File: src/rtl/mc_decode_if.sv
// Instruction-field / control-bundle interface between the instruction register side
// (master) and the multicycle ARM-subset control unit (slave).
interface mc_decode_if #(
  parameter int ALUCTRL_W = 3
);
  logic [1:0]           Op;
  logic [5:0]           Funct;
  logic [3:0]           Rd;
  logic                 MulI;
  logic [1:0]           FlagW;
  logic                 PCS;
  logic                 NextPC;
  logic                 RegW;
  logic                 MemW;
  logic                 IRWrite;
  logic                 AdrSrc;
  logic [1:0]           ResultSrc;
  logic [1:0]           ALUSrcA;
  logic [1:0]           ALUSrcB;
  logic [1:0]           ImmSrc;
  logic [1:0]           RegSrc;
  logic [ALUCTRL_W-1:0] ALUControl;
  logic [3:0]           State;

  modport master (
    output Op, Funct, Rd, MulI,
    input  FlagW, PCS, NextPC, RegW, MemW, IRWrite, AdrSrc, ResultSrc,
           ALUSrcA, ALUSrcB, ImmSrc, RegSrc, ALUControl, State
  );

  modport slave (
    input  Op, Funct, Rd, MulI,
    output FlagW, PCS, NextPC, RegW, MemW, IRWrite, AdrSrc, ResultSrc,
           ALUSrcA, ALUSrcB, ImmSrc, RegSrc, ALUControl, State
  );
endinterface

File: src/rtl/mc_decode_unit.sv
// Multicycle ARM-subset control unit: sequencing FSM, ALU decoder, PC logic, instruction decoder.
// Optional multiply wait state enabled by defining MC_DECODE_MUL_EN.
module mc_decode_unit #(
  parameter int ALUCTRL_W  = 3,
  parameter int MUL_CYCLES = 4
) (
  input logic       clk,
  input logic       reset,
  mc_decode_if.slave bus
);

  typedef enum logic [3:0] {
    FETCH  = 4'd0,
    DECODE = 4'd1,
    MEMADR = 4'd2,
    MEMRD  = 4'd3,
    MEMWB  = 4'd4,
    MEMWR  = 4'd5,
    EXECR  = 4'd6,
    EXECI  = 4'd7,
    ALUWB  = 4'd8,
    BRANCH = 4'd9
`ifdef MC_DECODE_MUL_EN
    , MULWAIT = 4'd10
`endif
  } state_e;

  state_e     state_q, state_d, dec_state_s;
  logic [2:0] alu_code_s;
  logic       is_cmp_s, known_s, arith_s;
  logic       alu_op_s, branch_s, mul_s;
  logic       irwrite_s, nextpc_s, regw_s, memw_s, adrsrc_s;
  logic [1:0] resultsrc_s, alusrca_s, alusrcb_s, flagw_s;
  logic [2:0] aluctrl_s;

`ifdef MC_DECODE_MUL_EN
  localparam logic [3:0] MUL_INIT = 4'(MUL_CYCLES - 1);
  logic [3:0] cnt_q, cnt_d;

  // Multiply wait counter register
  always_ff @(posedge clk) begin
    if (!reset) cnt_q <= 4'd0;
    else        cnt_q <= cnt_d;
  end
`else
  logic unused_muli_s;
  assign unused_muli_s = bus.MulI;
`endif

  // State register; low reset aborts any instruction back to FETCH
  always_ff @(posedge clk) begin
    if (!reset) state_q <= FETCH;
    else        state_q <= state_d;
  end

  // ALU command decode on Funct[4:1]
  always_comb begin
    alu_code_s = 3'd0;
    is_cmp_s   = 1'b0;
    known_s    = 1'b1;
    arith_s    = 1'b0;
    case (bus.Funct[4:1])
      4'b0100: begin alu_code_s = 3'd0; arith_s = 1'b1; end
      4'b0010: begin alu_code_s = 3'd1; arith_s = 1'b1; end
      4'b1010: begin alu_code_s = 3'd1; arith_s = 1'b1; is_cmp_s = 1'b1; end
      4'b0000: alu_code_s = 3'd2;
      4'b1100: alu_code_s = 3'd3;
      4'b0001: alu_code_s = 3'd4;
      4'b1101: alu_code_s = 3'd5;
      default: known_s = 1'b0;
    endcase
  end

  // Next-state logic
  always_comb begin
    state_d = state_q;
`ifdef MC_DECODE_MUL_EN
    cnt_d   = cnt_q;
`endif
    case (state_q)
      FETCH:  state_d = DECODE;
      DECODE: begin
        case (bus.Op)
          2'b01: state_d = MEMADR;
          2'b10: state_d = BRANCH;
          2'b00: begin
            if (bus.Funct[5]) state_d = EXECI;
`ifdef MC_DECODE_MUL_EN
            else if (bus.MulI) begin
              state_d = MULWAIT;
              cnt_d   = MUL_INIT;
            end
`endif
            else state_d = EXECR;
          end
          default: state_d = FETCH;
        endcase
      end
      MEMADR: state_d = bus.Funct[0] ? MEMRD : MEMWR;
      MEMRD:  state_d = MEMWB;
      EXECR, EXECI: state_d = (is_cmp_s || !known_s) ? FETCH : ALUWB;
`ifdef MC_DECODE_MUL_EN
      MULWAIT: begin
        if (cnt_q == 4'd0) state_d = ALUWB;
        else               cnt_d   = cnt_q - 4'd1;
      end
`endif
      default: state_d = FETCH;
    endcase
  end

  // While in reset the outputs decode as FETCH with all writes suppressed
  assign dec_state_s = reset ? state_q : FETCH;

  // Moore output decode
  always_comb begin
    irwrite_s   = 1'b0;
    nextpc_s    = 1'b0;
    regw_s      = 1'b0;
    memw_s      = 1'b0;
    adrsrc_s    = 1'b0;
    resultsrc_s = 2'b00;
    alusrca_s   = 2'b00;
    alusrcb_s   = 2'b00;
    alu_op_s    = 1'b0;
    branch_s    = 1'b0;
    mul_s       = 1'b0;
    case (dec_state_s)
      FETCH: begin
        irwrite_s = reset; nextpc_s = reset;
        alusrca_s = 2'b01; alusrcb_s = 2'b10; resultsrc_s = 2'b10;
      end
      DECODE: begin alusrca_s = 2'b01; alusrcb_s = 2'b10; resultsrc_s = 2'b10; end
      MEMADR: alusrcb_s = 2'b01;
      MEMRD:  adrsrc_s = 1'b1;
      MEMWB:  begin resultsrc_s = 2'b01; regw_s = 1'b1; end
      MEMWR:  begin adrsrc_s = 1'b1; memw_s = 1'b1; end
      EXECR:  alu_op_s = 1'b1;
      EXECI:  begin alusrcb_s = 2'b01; alu_op_s = 1'b1; end
      ALUWB:  regw_s = 1'b1;
      BRANCH: begin
        alusrca_s = 2'b10; alusrcb_s = 2'b01; resultsrc_s = 2'b10; branch_s = 1'b1;
      end
`ifdef MC_DECODE_MUL_EN
      MULWAIT: mul_s = 1'b1;
`endif
      default: begin
        irwrite_s = 1'b0;
      end
    endcase
  end

  // ALU control and flag-write enables; unknown commands write nothing
  always_comb begin
    aluctrl_s = 3'd0;
    flagw_s   = 2'b00;
    if (mul_s) begin
      aluctrl_s = 3'd6;
      flagw_s   = {bus.Funct[0], 1'b0};
    end else if (alu_op_s) begin
      aluctrl_s  = alu_code_s;
      flagw_s[1] = known_s & (bus.Funct[0] | is_cmp_s);
      flagw_s[0] = known_s & (bus.Funct[0] | is_cmp_s) & arith_s;
    end else begin
      aluctrl_s = 3'd0;
    end
  end

  assign bus.IRWrite    = irwrite_s;
  assign bus.NextPC     = nextpc_s;
  assign bus.RegW       = regw_s;
  assign bus.MemW       = memw_s;
  assign bus.AdrSrc     = adrsrc_s;
  assign bus.ResultSrc  = resultsrc_s;
  assign bus.ALUSrcA    = alusrca_s;
  assign bus.ALUSrcB    = alusrcb_s;
  assign bus.FlagW      = flagw_s;
  assign bus.ALUControl = ALUCTRL_W'(aluctrl_s);
  assign bus.PCS        = ((bus.Rd == 4'hF) & regw_s) | branch_s;
  assign bus.ImmSrc     = bus.Op;
  assign bus.RegSrc     = {(bus.Op == 2'b01), (bus.Op == 2'b10)};
  assign bus.State      = state_q;

endmodule
File: src/flat_wrapper.sv
// flat-port wrapper written by rule: the top's interface ports become plain ports
module mc_decode_unit_flat 
#(
  parameter int ALUCTRL_W  = 3,
  parameter int MUL_CYCLES = 4
)
  (clk, reset, bus_Op, bus_Funct, bus_Rd, bus_MulI, bus_FlagW, bus_PCS, bus_NextPC, bus_RegW, bus_MemW, bus_IRWrite, bus_AdrSrc, bus_ResultSrc, bus_ALUSrcA, bus_ALUSrcB, bus_ImmSrc, bus_RegSrc, bus_ALUControl, bus_State);
  mc_decode_if #(.ALUCTRL_W(ALUCTRL_W)) bus_i ();
  input logic clk;
  input logic reset;
  input wire logic [$bits(bus_i.Op)-1:0] bus_Op;
  input wire logic [$bits(bus_i.Funct)-1:0] bus_Funct;
  input wire logic [$bits(bus_i.Rd)-1:0] bus_Rd;
  input wire logic [$bits(bus_i.MulI)-1:0] bus_MulI;
  output wire logic [$bits(bus_i.FlagW)-1:0] bus_FlagW;
  output wire logic [$bits(bus_i.PCS)-1:0] bus_PCS;
  output wire logic [$bits(bus_i.NextPC)-1:0] bus_NextPC;
  output wire logic [$bits(bus_i.RegW)-1:0] bus_RegW;
  output wire logic [$bits(bus_i.MemW)-1:0] bus_MemW;
  output wire logic [$bits(bus_i.IRWrite)-1:0] bus_IRWrite;
  output wire logic [$bits(bus_i.AdrSrc)-1:0] bus_AdrSrc;
  output wire logic [$bits(bus_i.ResultSrc)-1:0] bus_ResultSrc;
  output wire logic [$bits(bus_i.ALUSrcA)-1:0] bus_ALUSrcA;
  output wire logic [$bits(bus_i.ALUSrcB)-1:0] bus_ALUSrcB;
  output wire logic [$bits(bus_i.ImmSrc)-1:0] bus_ImmSrc;
  output wire logic [$bits(bus_i.RegSrc)-1:0] bus_RegSrc;
  output wire logic [$bits(bus_i.ALUControl)-1:0] bus_ALUControl;
  output wire logic [$bits(bus_i.State)-1:0] bus_State;
  assign bus_i.Op = bus_Op;
  assign bus_i.Funct = bus_Funct;
  assign bus_i.Rd = bus_Rd;
  assign bus_i.MulI = bus_MulI;
  assign bus_FlagW = bus_i.FlagW;
  assign bus_PCS = bus_i.PCS;
  assign bus_NextPC = bus_i.NextPC;
  assign bus_RegW = bus_i.RegW;
  assign bus_MemW = bus_i.MemW;
  assign bus_IRWrite = bus_i.IRWrite;
  assign bus_AdrSrc = bus_i.AdrSrc;
  assign bus_ResultSrc = bus_i.ResultSrc;
  assign bus_ALUSrcA = bus_i.ALUSrcA;
  assign bus_ALUSrcB = bus_i.ALUSrcB;
  assign bus_ImmSrc = bus_i.ImmSrc;
  assign bus_RegSrc = bus_i.RegSrc;
  assign bus_ALUControl = bus_i.ALUControl;
  assign bus_State = bus_i.State;
  mc_decode_unit #(.ALUCTRL_W(ALUCTRL_W), .MUL_CYCLES(MUL_CYCLES)) u_core (.clk(clk), .reset(reset), .bus(bus_i));
endmodule
File: config.mk
export PLATFORM = asap7
export DESIGN_NAME = mc_decode_unit_flat
export DESIGN_NICKNAME = d
export VERILOG_FILES = /design/src/rtl/mc_decode_if.sv /design/src/rtl/mc_decode_unit.sv /design/src/flat_wrapper.sv
export SDC_FILE = /design/constraint.sdc
export NUM_CORES = 1
export LEC_CHECK = 0
export BUFFER_PORTS_ARGS = -buffer_cell BUFx2_ASAP7_75t_R
export CORE_AREA = 1.5 1.5 6.7 5.9
export CORNER = BC
export DETAILED_ROUTE_END_ITERATION = 8
export DIE_AREA = 0 0 8.2 7.4
export HOLD_SLACK_MARGIN = 10.0
export PLACE_DENSITY = 0.73
export SETUP_SLACK_MARGIN = 5.0
export SKIP_LAST_GASP = 1
export SLEW_MARGIN = 20
export SYNTH_ARGS = -nofsm -noshare
export SYNTH_HDL_FRONTEND = slang
export SYNTH_SLANG_ARGS = --single-unit
File: constraint.sdc
# times in ps, capacitances in fF
create_clock -name clk -period 120 [get_ports clk]
set_clock_uncertainty 10 [all_clocks]
set_input_delay 6 -clock clk [delete_from_list [all_inputs] [get_ports clk]]
set_output_delay 6 -clock clk [all_outputs]
set_load 1 [all_outputs]
# Yosys cells after proc, flatten, opt, wreduce, memory -nomap -nowiden
# Cells that the tools add are included.
totals:
  in_bits: 15
  elab_cells: 66
  out_inout_bits: 25
  ff_bits: 4
op_classes:
  muxes: 21
  bitwise_logic: 5
  reduce_logical: 16
  eq_ne: 23
ops:
  columns: ["operator", "n"]
  rows:
  - ["4-bit by 3-bit == test with 1-bit output (second input constant)", 7]
  - ["4-bit == test (second input constant)", 6]
  - ["4-bit by 2-bit == test with 1-bit output (second input constant)", 5]
  - ["4-bit case mux with 5 select lines", 1]
  - ["3-bit case mux with 5 select lines", 1]
  - ["4-bit by 1-bit == test with 1-bit output (second input constant)", 3]
  - ["4-bit zero test", 3]
  - ["2-bit case mux with 2 select lines", 3]
  - ["4-bit case mux with 3 select lines", 1]
  - ["2-bit OR reduction", 6]
  - ["1-bit 2-to-1 mux", 10]
  - ["3-bit OR reduction", 3]
  - ["4-bit 2-to-1 mux", 2]
  - ["7-bit OR reduction", 1]
  - ["3-bit 2-to-1 mux", 2]
  - ["1-bit bitwise AND", 3]
  - ["2-bit by 1-bit == test with 1-bit output (second input constant)", 1]
  - ["2-bit == test (second input constant)", 1]
  - ["2-bit zero test", 1]
  - ["2-bit 2-to-1 mux", 1]
  - ["1-bit bitwise OR", 2]
  - ["1-bit zero test", 1]
  - ["1-bit logical OR", 1]

# Longest topological paths before layout
# Gate-level depths: netlist of run 1.
logic_depth:
  word_depth: 7
  depth_mapped: 5
  ltp_nobuf: 4

# Least setup slack after synthesis of run 1
# Ideal clock, no wire load.
synth_path:
  path_kind: "register to register"
  start: "register u_core.state_q[0], in the netlist u_core.bus.State[0]"
  end: "register u_core.state_q[3], in the netlist u_core.bus.State[3]"
  setup_time_ps: 15.1
  n_path_buf: 1
  synth_period_minus_slack_ps: 139.6
  stages_incl_launch_ff: 6
  t_arrival_ps: 114.5
  path_slack_ps: -19.6
  path_cell_list: "DFFHQNx1 -> BUFx6f -> INVx8 -> AND2x4 -> AND5x1 -> AO21x1"
synth_via:
  elab_chain_cells: 3
  word_cells_on_any_way: 8
  cone_classes: "eq/ne (5); mux (1); reduce/logical (2)"
synth_rtl:
  columns: ["item", "line_no", "source"]
  rows:
  - ["start, declared", "mc_decode_unit.sv:28", "state_e state_q, state_d, dec_state_s;"]
  - ["start signal, assigned", "mc_decode_unit.sv:53", "else state_q <= state_d;"]
  - ["4-bit by 3-bit == test with 1-bit output", "mc_decode_unit.sv:80", "case (state_q)"]
  - ["2-bit OR reduction", "mc_decode_unit.sv:80", null]
  - ["4-bit case mux with 5 select lines (*)", "mc_decode_unit.sv:80", null]
# Mark *: on every way between the ends. The rest lies on a longest branch, timed or not.
# A chain may end at the register's enable or synchronous reset.

# Final worst setup path of run 1
layout_path:
  start: "register u_core.state_q[0], in the netlist u_core.bus.State[0]"
  end: "output port bus_PCS"
layout_via:
  elab_chain_cells: 6
  word_cells_on_any_way: 9
  cone_classes: "eq/ne (3); mux (3); bitwise (2); reduce/logical (1)"
layout_rtl:
  columns: ["item", "line_no", "source"]
  rows:
  - ["4-bit 2-to-1 mux (*)", "mc_decode_unit.sv:113", "assign dec_state_s = reset ? state_q : FETCH;"]
  - ["4-bit == test or 4-bit by 3-bit == test with 1-bit output (tied branches)", "mc_decode_unit.sv:128", "case (dec_state_s)"]
  - ["2-bit OR reduction (no source line)", null, null]
  - ["1-bit 2-to-1 mux", "mc_decode_unit.sv:128", null]
  - ["1-bit bitwise AND", "mc_decode_unit.sv:179", "assign bus.PCS = ((bus.Rd == 4'hF) & regw_s) | branch_s;"]
  - ["1-bit bitwise OR (*)", "mc_decode_unit.sv:179", null]
  - ["end, declared", "flat_wrapper.sv:16", "output wire logic [$bits(bus_i.PCS)-1:0] bus_PCS;"]
# Marks and branches as above.

==> impl_results.md, run 1 <==
* Design area at 14.1 um^2
* Tcrit/Tclk final at 1.46
* WL M3 at about 120 um
* Worst setup SP type: register
* Post-synthesis register bit count at 4
* Placed cell area at 12.3 um^2
* Synth Instances at 77
* Initial Util at 0.374
* Routed wl M4 at 27 um
* Required @ worst endpoint at 104 ps
* Slowest stage cell, crit path: DFFHQNx2
* Worst VDD drop at 8.04 mV
* RSZ-0062 raised after global routing: true
* Status: complete, but fails checks
* Sum Neg Setup Slack at -889 ps
* Cell Chain, Critical Path: INVx8, AND2x4, AND4x2, AO21x2, BUFx3
* Largest net degree at the start of global routing at 12
* Cell Rows at 15
* Synth warn at 1
* Yosys top cell area share at 0.149
* Post-Syn Area at 7.84 um^2
* Tmin final at 176 ps
* Mapped Nets at 92
* Clk Latency, worst-skew pair at 26 ps
* Fin util at 0.674
* DR top layer: M5
* Reg clk slew, reported paths at around 7.3 ps
* Normalized max-slew margin at 0.884
* Wire per inst at 1.63 um
* Main area contributors after synthesis: DFFHQNx1 (15%), AND4x1 (7.8%), AND2x2 (6.7%)
* Final hold vios at 0
* Die Wd at 8.20 um
* Register area share after synthesis at 0.149
* Die area at 60.7 um^2
* Filler instances at 106
* Final-report setup violation count at 24
* Share of layout cells above drive strength 1 at 0.654
* Number of vias per cell at 5.70
* Failing checks: negative setup slack
* Post-Route WL at 266 um
* Top cell type by total area after synthesis: DFFHQNx1
* Leak Pwr at between 10 and 15 nW
* Port bufs at 38
* Final hold slack at around 13 ps
* CP max stage delay at 55 ps
* Worst setup EP type: output pin
* ANT nets after route at 0
* Io pins at 40
* Sequential cell area at 1.18 um^2
* GRT Util Overall at 0.0557
* Final net count at 150
* Worst setup path class: register to output pin
* Worst hold path type: primary input to register
* Multi-input logic area at 5.51 um^2
* FMAX at 5.69 GHz
* Placed cells at 149
* Placer Congestion at 0.503
* Number of flip-flops in the largest register at 4
* Detailed Route Iter0 Violations at 23
* Num Clock Sinks at 4
* Yosys cell types at 25
* DP HPWL at about 210 um
* Final max-slew violation count at 0
* Worst Path Arrival at about 160 ps
* CP max FO at 4
* Mean Syn Cell Area at 0.102 um^2
* CTS Buf Count at 3
* Commonest non-fill, non-tap cell in the layout: BUFx3
* Most frequent cells in the layout: BUFx3 (29), BUFx2 (26), BUFx6f (10), INVx1 (9)
* Non-filler cells in the finished layout at 163
* Wire length on M2 at 88 um
* DRT Pass-1 Iters at 2
* TritonCTS clock tree: built
* Synthesis-to-finish area growth at 80.3%
* Routed via count at 929
* Final Worst Setup Slack at -55.8 ps
* Pwr/cell area at about 18,000 nW/um^2
* Global route overflow at 0
* CTS Buffer Depth at 2
* Ant. Diodes at 0
* # DRC at 0
* Root buf cell: BUFx2
* Vias in the first global route at 914
* Max-Cap Viols at 0
* Die H at 7.40 um
* Global-route wire length before repair at 415 um
* Core box area at around 21 um^2
* H-Tree Depth at 1
* Worst-Margin Slew at 37.1 ps
report_power, final:
part / internal (W) / switching (W) / leakage (nW)
clock: 0.0000329 / 0.0000217 / 0.130
combinational: 0.0000811 / 0.0000532 / 10.3
sequential: 0.0000558 / 0.00000615 / 0.685
total: 0.000170 / 0.0000810 / 11.1
worst max-delay path: cells and delay by family, from the launching register on:
kind | cells | cell delay [ps]
buffers and inverters | 2 | 22
DFF | 1 | 55
and+or+nand+nor | 2 | 41
AOI/OAI and AO/OA | 1 | 15
kinds of logic (layout without fill, tap and decap cells):
group,count (synthesis),in the layout,synth area share
AO/OA/AOI/OAI,15,15,0.197
XOR/XNOR,2,2,0.0428
buffers and inverters,21,77,0.180
flip-flops,4,4,0.149
AND/OR/NAND/NOR,35,35,0.431
metrics by stage:
step | worst slack (ps) | total power (W)
2_1_floorplan | -12.0 | 0.000131
3_3_place_gp | -27.7 | 0.000171
3_5_place_dp | -29.3 | 0.000171
4_1_cts | -52.3 | 0.000241
5_1_grt | -59.7 | 0.000260
6_report | -55.8 | 0.000251
layer usage:
layer  vias to the layer above  GRT usage
M5                           0     0.0370
M4                          28     0.0283
M7                           -          0
M1                         378          -
M2                         460      0.101
M6                           0          0
M3                          63      0.109
synth_stat cells (all sizes together):
| cell | count |
|---|---|
| OR3 | 4 |
| XOR2 | 2 |
| NAND2 | 3 |
| AO21 | 7 |
| BUF | 9 |
| OAI21 | 1 |
| OR4 | 2 |
| OR2 | 2 |
| AOI21 | 3 |
| AND5 | 4 |
| INV | 12 |
| OA211 | 3 |
| OA21 | 1 |
| AND3 | 6 |
| AND2 | 7 |
| DFFHQN | 4 |
| AND4 | 7 |
layout make-up:
| class | instances | share of cell area |
|---|---|---|
| multi-input combinational | 52 | 0.390 |
| clock buffer | 3 | 0.0155 |
| tap | 30 | 0.0619 |
| sequential | 4 | 0.0835 |
| inverter | 12 | 0.0485 |
| timing repair buffer | 62 | 0.401 |
timing repair:
item | 4_1_cts | 5_1_grt
setup buffers | 5 | 3
hold buffers | 4 | 0
pin swaps | 8 | 4
setup endpoints to repair | 25 | 25
hold endpoints to repair | 3 | 0
gates resized for setup | 21 | 9
final timing paths:
path,from,end,slack [ps],cells after the start
max,u_core.bus.State[0],bus_PCS,-56,5
min reg2reg,u_core.bus.State[2],u_core.bus.State[0],61,3
min,reset,u_core.bus.State[0],13,3
max reg2reg,u_core.bus.State[0],u_core.bus.State[3],-27,5
(Power assumes the default switching activity.)
==> inputs of run 2 (changes only) <==
Settings changed: CORE_AREA 1.5 1.5 6.7 5.9 to 1.5 1.5 6.1 6.3, DIE_AREA 0 0 8.2 7.4 to 0 0 7.6 7.8, PLACE_DENSITY 0.73 to not set, PLACE_DENSITY_LB_ADDON set to 0.2.
==> run 2 against run 1 <==
Against the previous run: the flow still finishes with violations (negative setup slack); clock power down 0.9%; flip-flop and latch count unchanged; first-iteration DRC count up 43%; register-to-register slack better by 4 ps; final cell count up 2.5%; combinational power up 7%.
==> impl_results.md, run 2 (synthesis gave the netlist of run 1 again) <==
* Status: complete, but fails checks
* Failing checks: negative setup slack
* Worst setup path class: register to output pin
* Routed via count at 929 (unchanged)
* DP HPWL at 204 um (-2.2%)
* Initial Util at 0.377 (+0.00314)
* Synthesis-to-finish area growth at 83.3%
* CP max FO at 7 (+3)
* Sequential cell area at 1.18 um^2 (unchanged)
* Max-Cap Viols at 0 (unchanged)
* DRT Pass-1 Iters at 2 (unchanged)
* Worst hold path type: primary input to register
* Final Worst Setup Slack at -51.7 ps (+4.07 ps)
* CTS Buffer Depth at 2 (unchanged)
* Core box area at 20.8 um^2 (-0.83%)
* Die H at 7.80 um (+5.4%)
* Ant. Diodes at 0 (unchanged)
* Cell Chain, Critical Path: BUFx3, OR3x1, AO21x1, AOI21x1, BUFx3
* Commonest non-fill, non-tap cell in the layout: BUFx3
* CP Capture Point: bus_ALUSrcB[0]
* Tcrit/Tclk final at 1.43 (-0.0339)
* RSZ-0062 raised after global routing: true
* Die Wd at 7.60 um (-7.3%)
* Leak Pwr at 11.2 nW (+0.95%)
* Filler instances at 115 (+8.5%)
* H-Tree Depth at 1 (unchanged)
* Worst setup EP type: output pin
* CTS Buf Count at 3 (unchanged)
* Share of layout cells above drive strength 1 at 0.654 (unchanged)
* # DRC at 0 (unchanged)
* ANT nets after route at 0 (unchanged)
* Multi-input logic area at 5.51 um^2 (unchanged)
* Slowest stage cell, crit path: DFFHQNx1
* Placed cell area at 12.6 um^2 (+2.4%)
* Design area at 14.4 um^2 (+1.6%)
* Io pins at 40 (unchanged)
* Cell Rows at 17 (+2)
* Number of vias per cell at 5.56 (-2.4%)
* Most frequent cells in the layout: BUFx3 (27), BUFx2 (26), BUFx6f (12), INVx1 (9)
* Number of flip-flops in the largest register at 4 (unchanged)
* Pwr/cell area at 17,900 nW/um^2 (+0.75%)
* Final net count at 150 (unchanged)
* Root buf cell: BUFx2
* Final max-slew violation count at 0 (unchanged)
* CP max stage delay at 46 ps (-9 ps)
* Worst setup SP type: register
* Required @ worst endpoint at 104 ps (about the same)
* Vias in the first global route at 915 (+0.11%)
* Die area at 59.3 um^2 (-2.3%)
* Worst Path Arrival at 156 ps (-4 ps)
* Min-Delay Startpoint: bus_Funct[2]
* R2r worst-path depth at 6 (+1)
* Largest net degree at the start of global routing at 12 (unchanged)
* Num Clock Sinks at 4 (unchanged)
* GRT Util Overall at 0.0547 (-0.00101)
* Final-report setup violation count at 25 (+4.2%)
* Reg clk slew, reported paths at 7 ps (about the same)
* Worst-Margin Slew at 33.5 ps (-3.56 ps)
* R2R setup slack at -23 ps (+4 ps)
* Setup crit start: u_core.bus.State[1]
* Placer Congestion at 0.540 (+7.3%)
* Global-route wire length before repair at 413 um (-0.48%)
* Crit Reg-Reg Endpoint: u_core.bus.State[1]
* Clk Latency, worst-skew pair at 25 ps (about the same)
* Detailed Route Iter0 Violations at 33 (+43%)
* Final hold vios at 0 (unchanged)
* TritonCTS clock tree: built
* Post-place setup slack at -24.2 ps (+5.13 ps)
* Worst reg2reg path startpoint: u_core.bus.State[0]
* FMAX at 5.82 GHz (+2.4%)
* Wire per inst at 1.56 um (-4.2%)
* Tmin final at 172 ps (-4.07 ps)
* Post-Route WL at 261 um (-1.9%)
* Global route overflow at 0 (unchanged)
* Port bufs at 38 (unchanged)
* Worst VDD drop at 4.24 mV (-47%)
* Normalized max-slew margin at 0.895 (+0.0111)
* Crit-path most repeated cell: BUFx3
run 2: changes by cell type in the layout (fill, tap and decap cells not counted):
cell    change
BUFx3       -2
BUFx6f      +2
run 2: worst min-delay path by stage:
| stage | end | depth (start not counted) |
|---|---|---|
| floorplan | bus_ALUControl[2] | 1 |
| global placement | bus_ImmSrc[0] | 2 |
| detailed placement | bus_ImmSrc[0] | 2 |
| CTS | u_core.bus.State[3] | 4 |
| global route | u_core.bus.State[3] | 4 |
| finish | u_core.bus.State[3] | 4 |
run 2: per-layer routing:
layer | part of all wire | wire length (um) | track usage | up-vias
M1 | - | - | - | 379
M2 | 0.33 | 86 | 0.0931 | 463
M3 | 0.49 | 128 | 0.118 | 62
M4 | 0.10 | 27 | 0.0268 | 25
M5 | 0.073 | 19 | 0.0297 | 0
M6 | 0 | 0 | 0 | 0
M7 | 0 | 0 | 0 | -
run 2: layout make-up:
| type | count | area share |
|---|---|---|
| sequential | 4 | 0.0821 |
| multi-input combinational | 52 | 0.383 |
| tap | 34 | 0.0690 |
| clock buffer | 3 | 0.0152 |
| inverter | 12 | 0.0477 |
| timing repair buffer | 62 | 0.403 |
run 2: report_power, final:
| part | internal (W) | switching [W] | total, W |
|---|---|---|---|
| clock | 0.0000329 | 0.0000212 | 0.0000541 |
| sequential | 0.0000555 | 0.00000292 | 0.0000584 |
| combinational | 0.0000861 | 0.0000582 | 0.000144 |
| total | 0.000174 | 0.0000824 | 0.000257 |
run 2: per-stage QoR:
step | std cells | power [W] | TNS, ps | hold WS, ps | utilization
5_1_grt | 167 | 0.000266 | -974 | 11.3 | 0.690
4_1_cts | 165 | 0.000251 | -849 | 10.2 | 0.674
3_3_place_gp | 155 | 0.000176 | -355 | 28.3 | 0.605
2_1_floorplan | 77 | 0.000131 | -85.9 | 11.4 | -
3_5_place_dp | 155 | 0.000177 | -367 | 29.1 | 0.605
6_report | 167 | 0.000257 | -879 | 11.4 | 0.690
run 2: critical path, delay by kind of cell, from the launching register on:
family | cells | cell delay, ps
and+or+nand+nor | 1 | 21
DFF | 1 | 46
AOI/OAI and AO/OA | 2 | 25
buffers and inverters | 2 | 37
run 2: what timing repair did:
action / in CTS / in global routing
hold endpoints to repair: 3 / 0
hold buffers: 4 / 0
gates resized for setup: 30 / 3
endpoints found under the setup margin: 25 / 25
setup buffers: 4 / 3
pin swaps: 9 / 5
==> inputs of run 3 (changes only) <==
==> constraint.sdc (replaced) <==
# times in ps, capacitances in fF
create_clock -name clk -period 120 [get_ports clk]
set_clock_uncertainty 10 [all_clocks]
set_input_delay 24 -clock clk [delete_from_list [all_inputs] [get_ports clk]]
set_output_delay 24 -clock clk [all_outputs]
set_load 1 [all_outputs]
==> run 3 against run 2 <==
Against the previous run: the run still ends with negative setup slack unresolved; worst hold slack improved by 12 ps; non-clock buffer count grew 6; critical path depth unchanged; worst setup slack got worse by 16 ps; utilization up 3.5 points; sequential power is 0.7% lower.
==> impl_results.md, run 3 (synthesis gave the netlist of run 1 again) <==
* Placed cells at 163 (+5.2%)
* Net Sw Power at 0.0000803 W (-2.6%)
* Port bufs at 38 (unchanged)
* Worst-Margin Slew at 26.9 ps (-6.66 ps)
* Number of flip-flops in the largest register at 4 (unchanged)
* GRT Util Overall at 0.0494 (-0.00533)
* Leak Pwr at 12.0 nW (+7.0%)
* Worst reg2reg path startpoint: u_core.bus.State[1]
* Post-CTS Hold Buffers at 0 (-4)
* Die area at 59.3 um^2 (unchanged)
* P_int at 0.000176 W (+1.1%)
* Final Worst Setup Slack at -68.0 ps (-16.2 ps)
* Crit Reg-Reg Endpoint: u_core.bus.State[3]
* Vias in the first global route at 951 (+3.9%)
* # DRC at 0 (unchanged)
* Commonest non-fill, non-tap cell in the layout: BUFx3
* Failing checks: negative setup slack
* Die Wd at 7.60 um (unchanged)
* Number of vias per cell at 5.47 (-1.6%)
* Root buf cell: BUFx2
* Worst setup EP type: output pin
* Wire length on M2 at 80 um (-7.0%)
* Sequential share of power at 0.226 (about the same)
* Required @ worst endpoint at 86 ps (-18 ps)
* Worst setup SP type: register
* R2r worst-path depth at 5 (-1)
* Ant. Diodes at 0 (unchanged)
* Clk Latency, worst-skew pair at 25 ps (about the same)
* Worst setup path class: register to output pin
* Core box area at 20.8 um^2 (unchanged)
* Final net count at 156 (+4.0%)
* Post-Route WL at 240 um (-8.0%)
* Tmin final at 188 ps (+16.2 ps)
* Wire per inst at 1.39 um (-11%)
* Max-Cap Viols at 0 (unchanged)
* Normalized max-slew margin at 0.916 (+0.0208)
* Status: complete, but fails checks
* Clock network power share at 0.201 (-0.010)
* Num Clock Sinks at 4 (unchanged)
* Global route overflow at 0 (unchanged)
* Routed wl M4 at 27 um (unchanged)
* DRT Pass-1 Iters at 2 (unchanged)
* Power share of the combinational group at 0.573 (+0.011)
* Most frequent cells in the layout: BUFx3 (35), BUFx2 (26), INVx1 (9), BUFx6f (9), AO21x1 (6)
* Final-report setup violation count at 25 (unchanged)
* Initial Util at 0.377 (unchanged)
* Filler instances at 132 (+15%)
* Worst hold path type: primary input to register
* WL M3 at 112 um (-13%)
* RSZ-0062 raised after global routing: true
* Pwr/cell area at 17,000 nW/um^2 (-4.9%)
* Cell Rows at 17 (unchanged)
* DP HPWL at 203 um (-0.39%)
* Final max-slew violation count at 0 (unchanged)
* TritonCTS clock tree: built
* Routed via count at 947 (+1.9%)
* Tcrit/Tclk final at 1.57 (+0.135)
* CP Capture Point: bus_ResultSrc[1]
* Worst Path Arrival at 154 ps (-2 ps)
* CTS Buffer Depth at 2 (unchanged)
* Die H at 7.80 um (unchanged)
* CTS Buf Count at 3 (unchanged)
* ANT nets after route at 0 (unchanged)
* Global-route wire length before repair at 388 um (-6.1%)
* Placer Congestion at 0.514 (-4.9%)
* CP max FO at 7 (unchanged)
* R2R setup slack at -31 ps (-9 ps)
* Reg clk slew, reported paths at 7 ps (about the same)
* Non-filler cells in the finished layout at 173 (+3.6%)
* Post-place setup slack at -43.0 ps (-18.8 ps)
* Worst VDD drop at 7.35 mV (+73%)
* Switching part of the total power at 0.313 (-0.00792)
* Setup crit start: u_core.bus.State[1]
* FMAX at 5.32 GHz (-8.6%)
* Synthesis-to-finish area growth at 92.6%
* Share of layout cells above drive strength 1 at 0.676 (+0.0221)
* Final hold vios at 0 (unchanged)
* Largest net degree at the start of global routing at 9 (-3)
* Io pins at 40 (unchanged)
* Detailed Route Iter0 Violations at 14 (-58%)
* H-Tree Depth at 1 (unchanged)
## run 3: area by class of cell
cell class              instances  area [um^2]  area share
clock buffers                   3        0.219      0.0145
inverters                      12        0.700      0.0463
multi-input cells              52         5.86       0.388
flip-flops and latches          4         1.17      0.0772
well taps                      34        0.991      0.0656
repair buffers                 68         6.17       0.408
## run 3: routing by layer
layer,up-vias,part of all wire,track usage
M1,390,-,-
M2,479,0.33,0.0900
M3,60,0.47,0.105
M4,18,0.11,0.0206
M5,0,0.083,0.0253
M6,0,0,0
M7,-,0,0
## run 3: repair_timing
action                     CTS  global route
setup endpoints to repair   25            25
setup buffers                6             4
gates resized for setup     24             7
pin swaps                    6             4
## run 3: power by group through the flow
stage                     combinational (W)   clock, W  sequential (W)
after floorplan                   0.0000708          0       0.0000582
after global placement             0.000123          0       0.0000589
after detailed placement           0.000123          0       0.0000590
after CTS                          0.000143  0.0000519       0.0000581
after global routing               0.000153  0.0000556       0.0000581
final                              0.000147  0.0000517       0.0000580
## run 3: per-stage QoR
stage	power, W	util	hold WS [ps]	setup TNS [ps]	area, um^2
after floorplan	0.000129	-	32.0	-329	8.02
after global placement	0.000182	0.630	49.1	-657	13.1
after detailed placement	0.000182	0.630	49.9	-667	13.1
after CTS	0.000253	0.701	23.5	-1206	14.6
after global routing	0.000266	0.725	23.4	-1293	15.1
final	0.000257	0.725	22.9	-1202	15.1
## run 3: how the worst min path moves through the flow
stage,to,cells after the start,startpoint
global placement,u_core.bus.State[2],4,bus_Op[1]
floorplan,u_core.bus.State[2],3,bus_Op[1]
detailed placement,u_core.bus.State[2],4,bus_Op[1]
global route,u_core.bus.State[2],4,bus_Op[1]
finish,u_core.bus.State[2],4,bus_Op[1]
CTS,u_core.bus.State[2],4,bus_Op[1]
## run 3: critical path: stages (launching register included)
cell and delay [ps]:
DFFHQNx1 43, BUFx6f 18, AND2x4 15, AND4x2 26, OR2x2 15, BUFx3 12
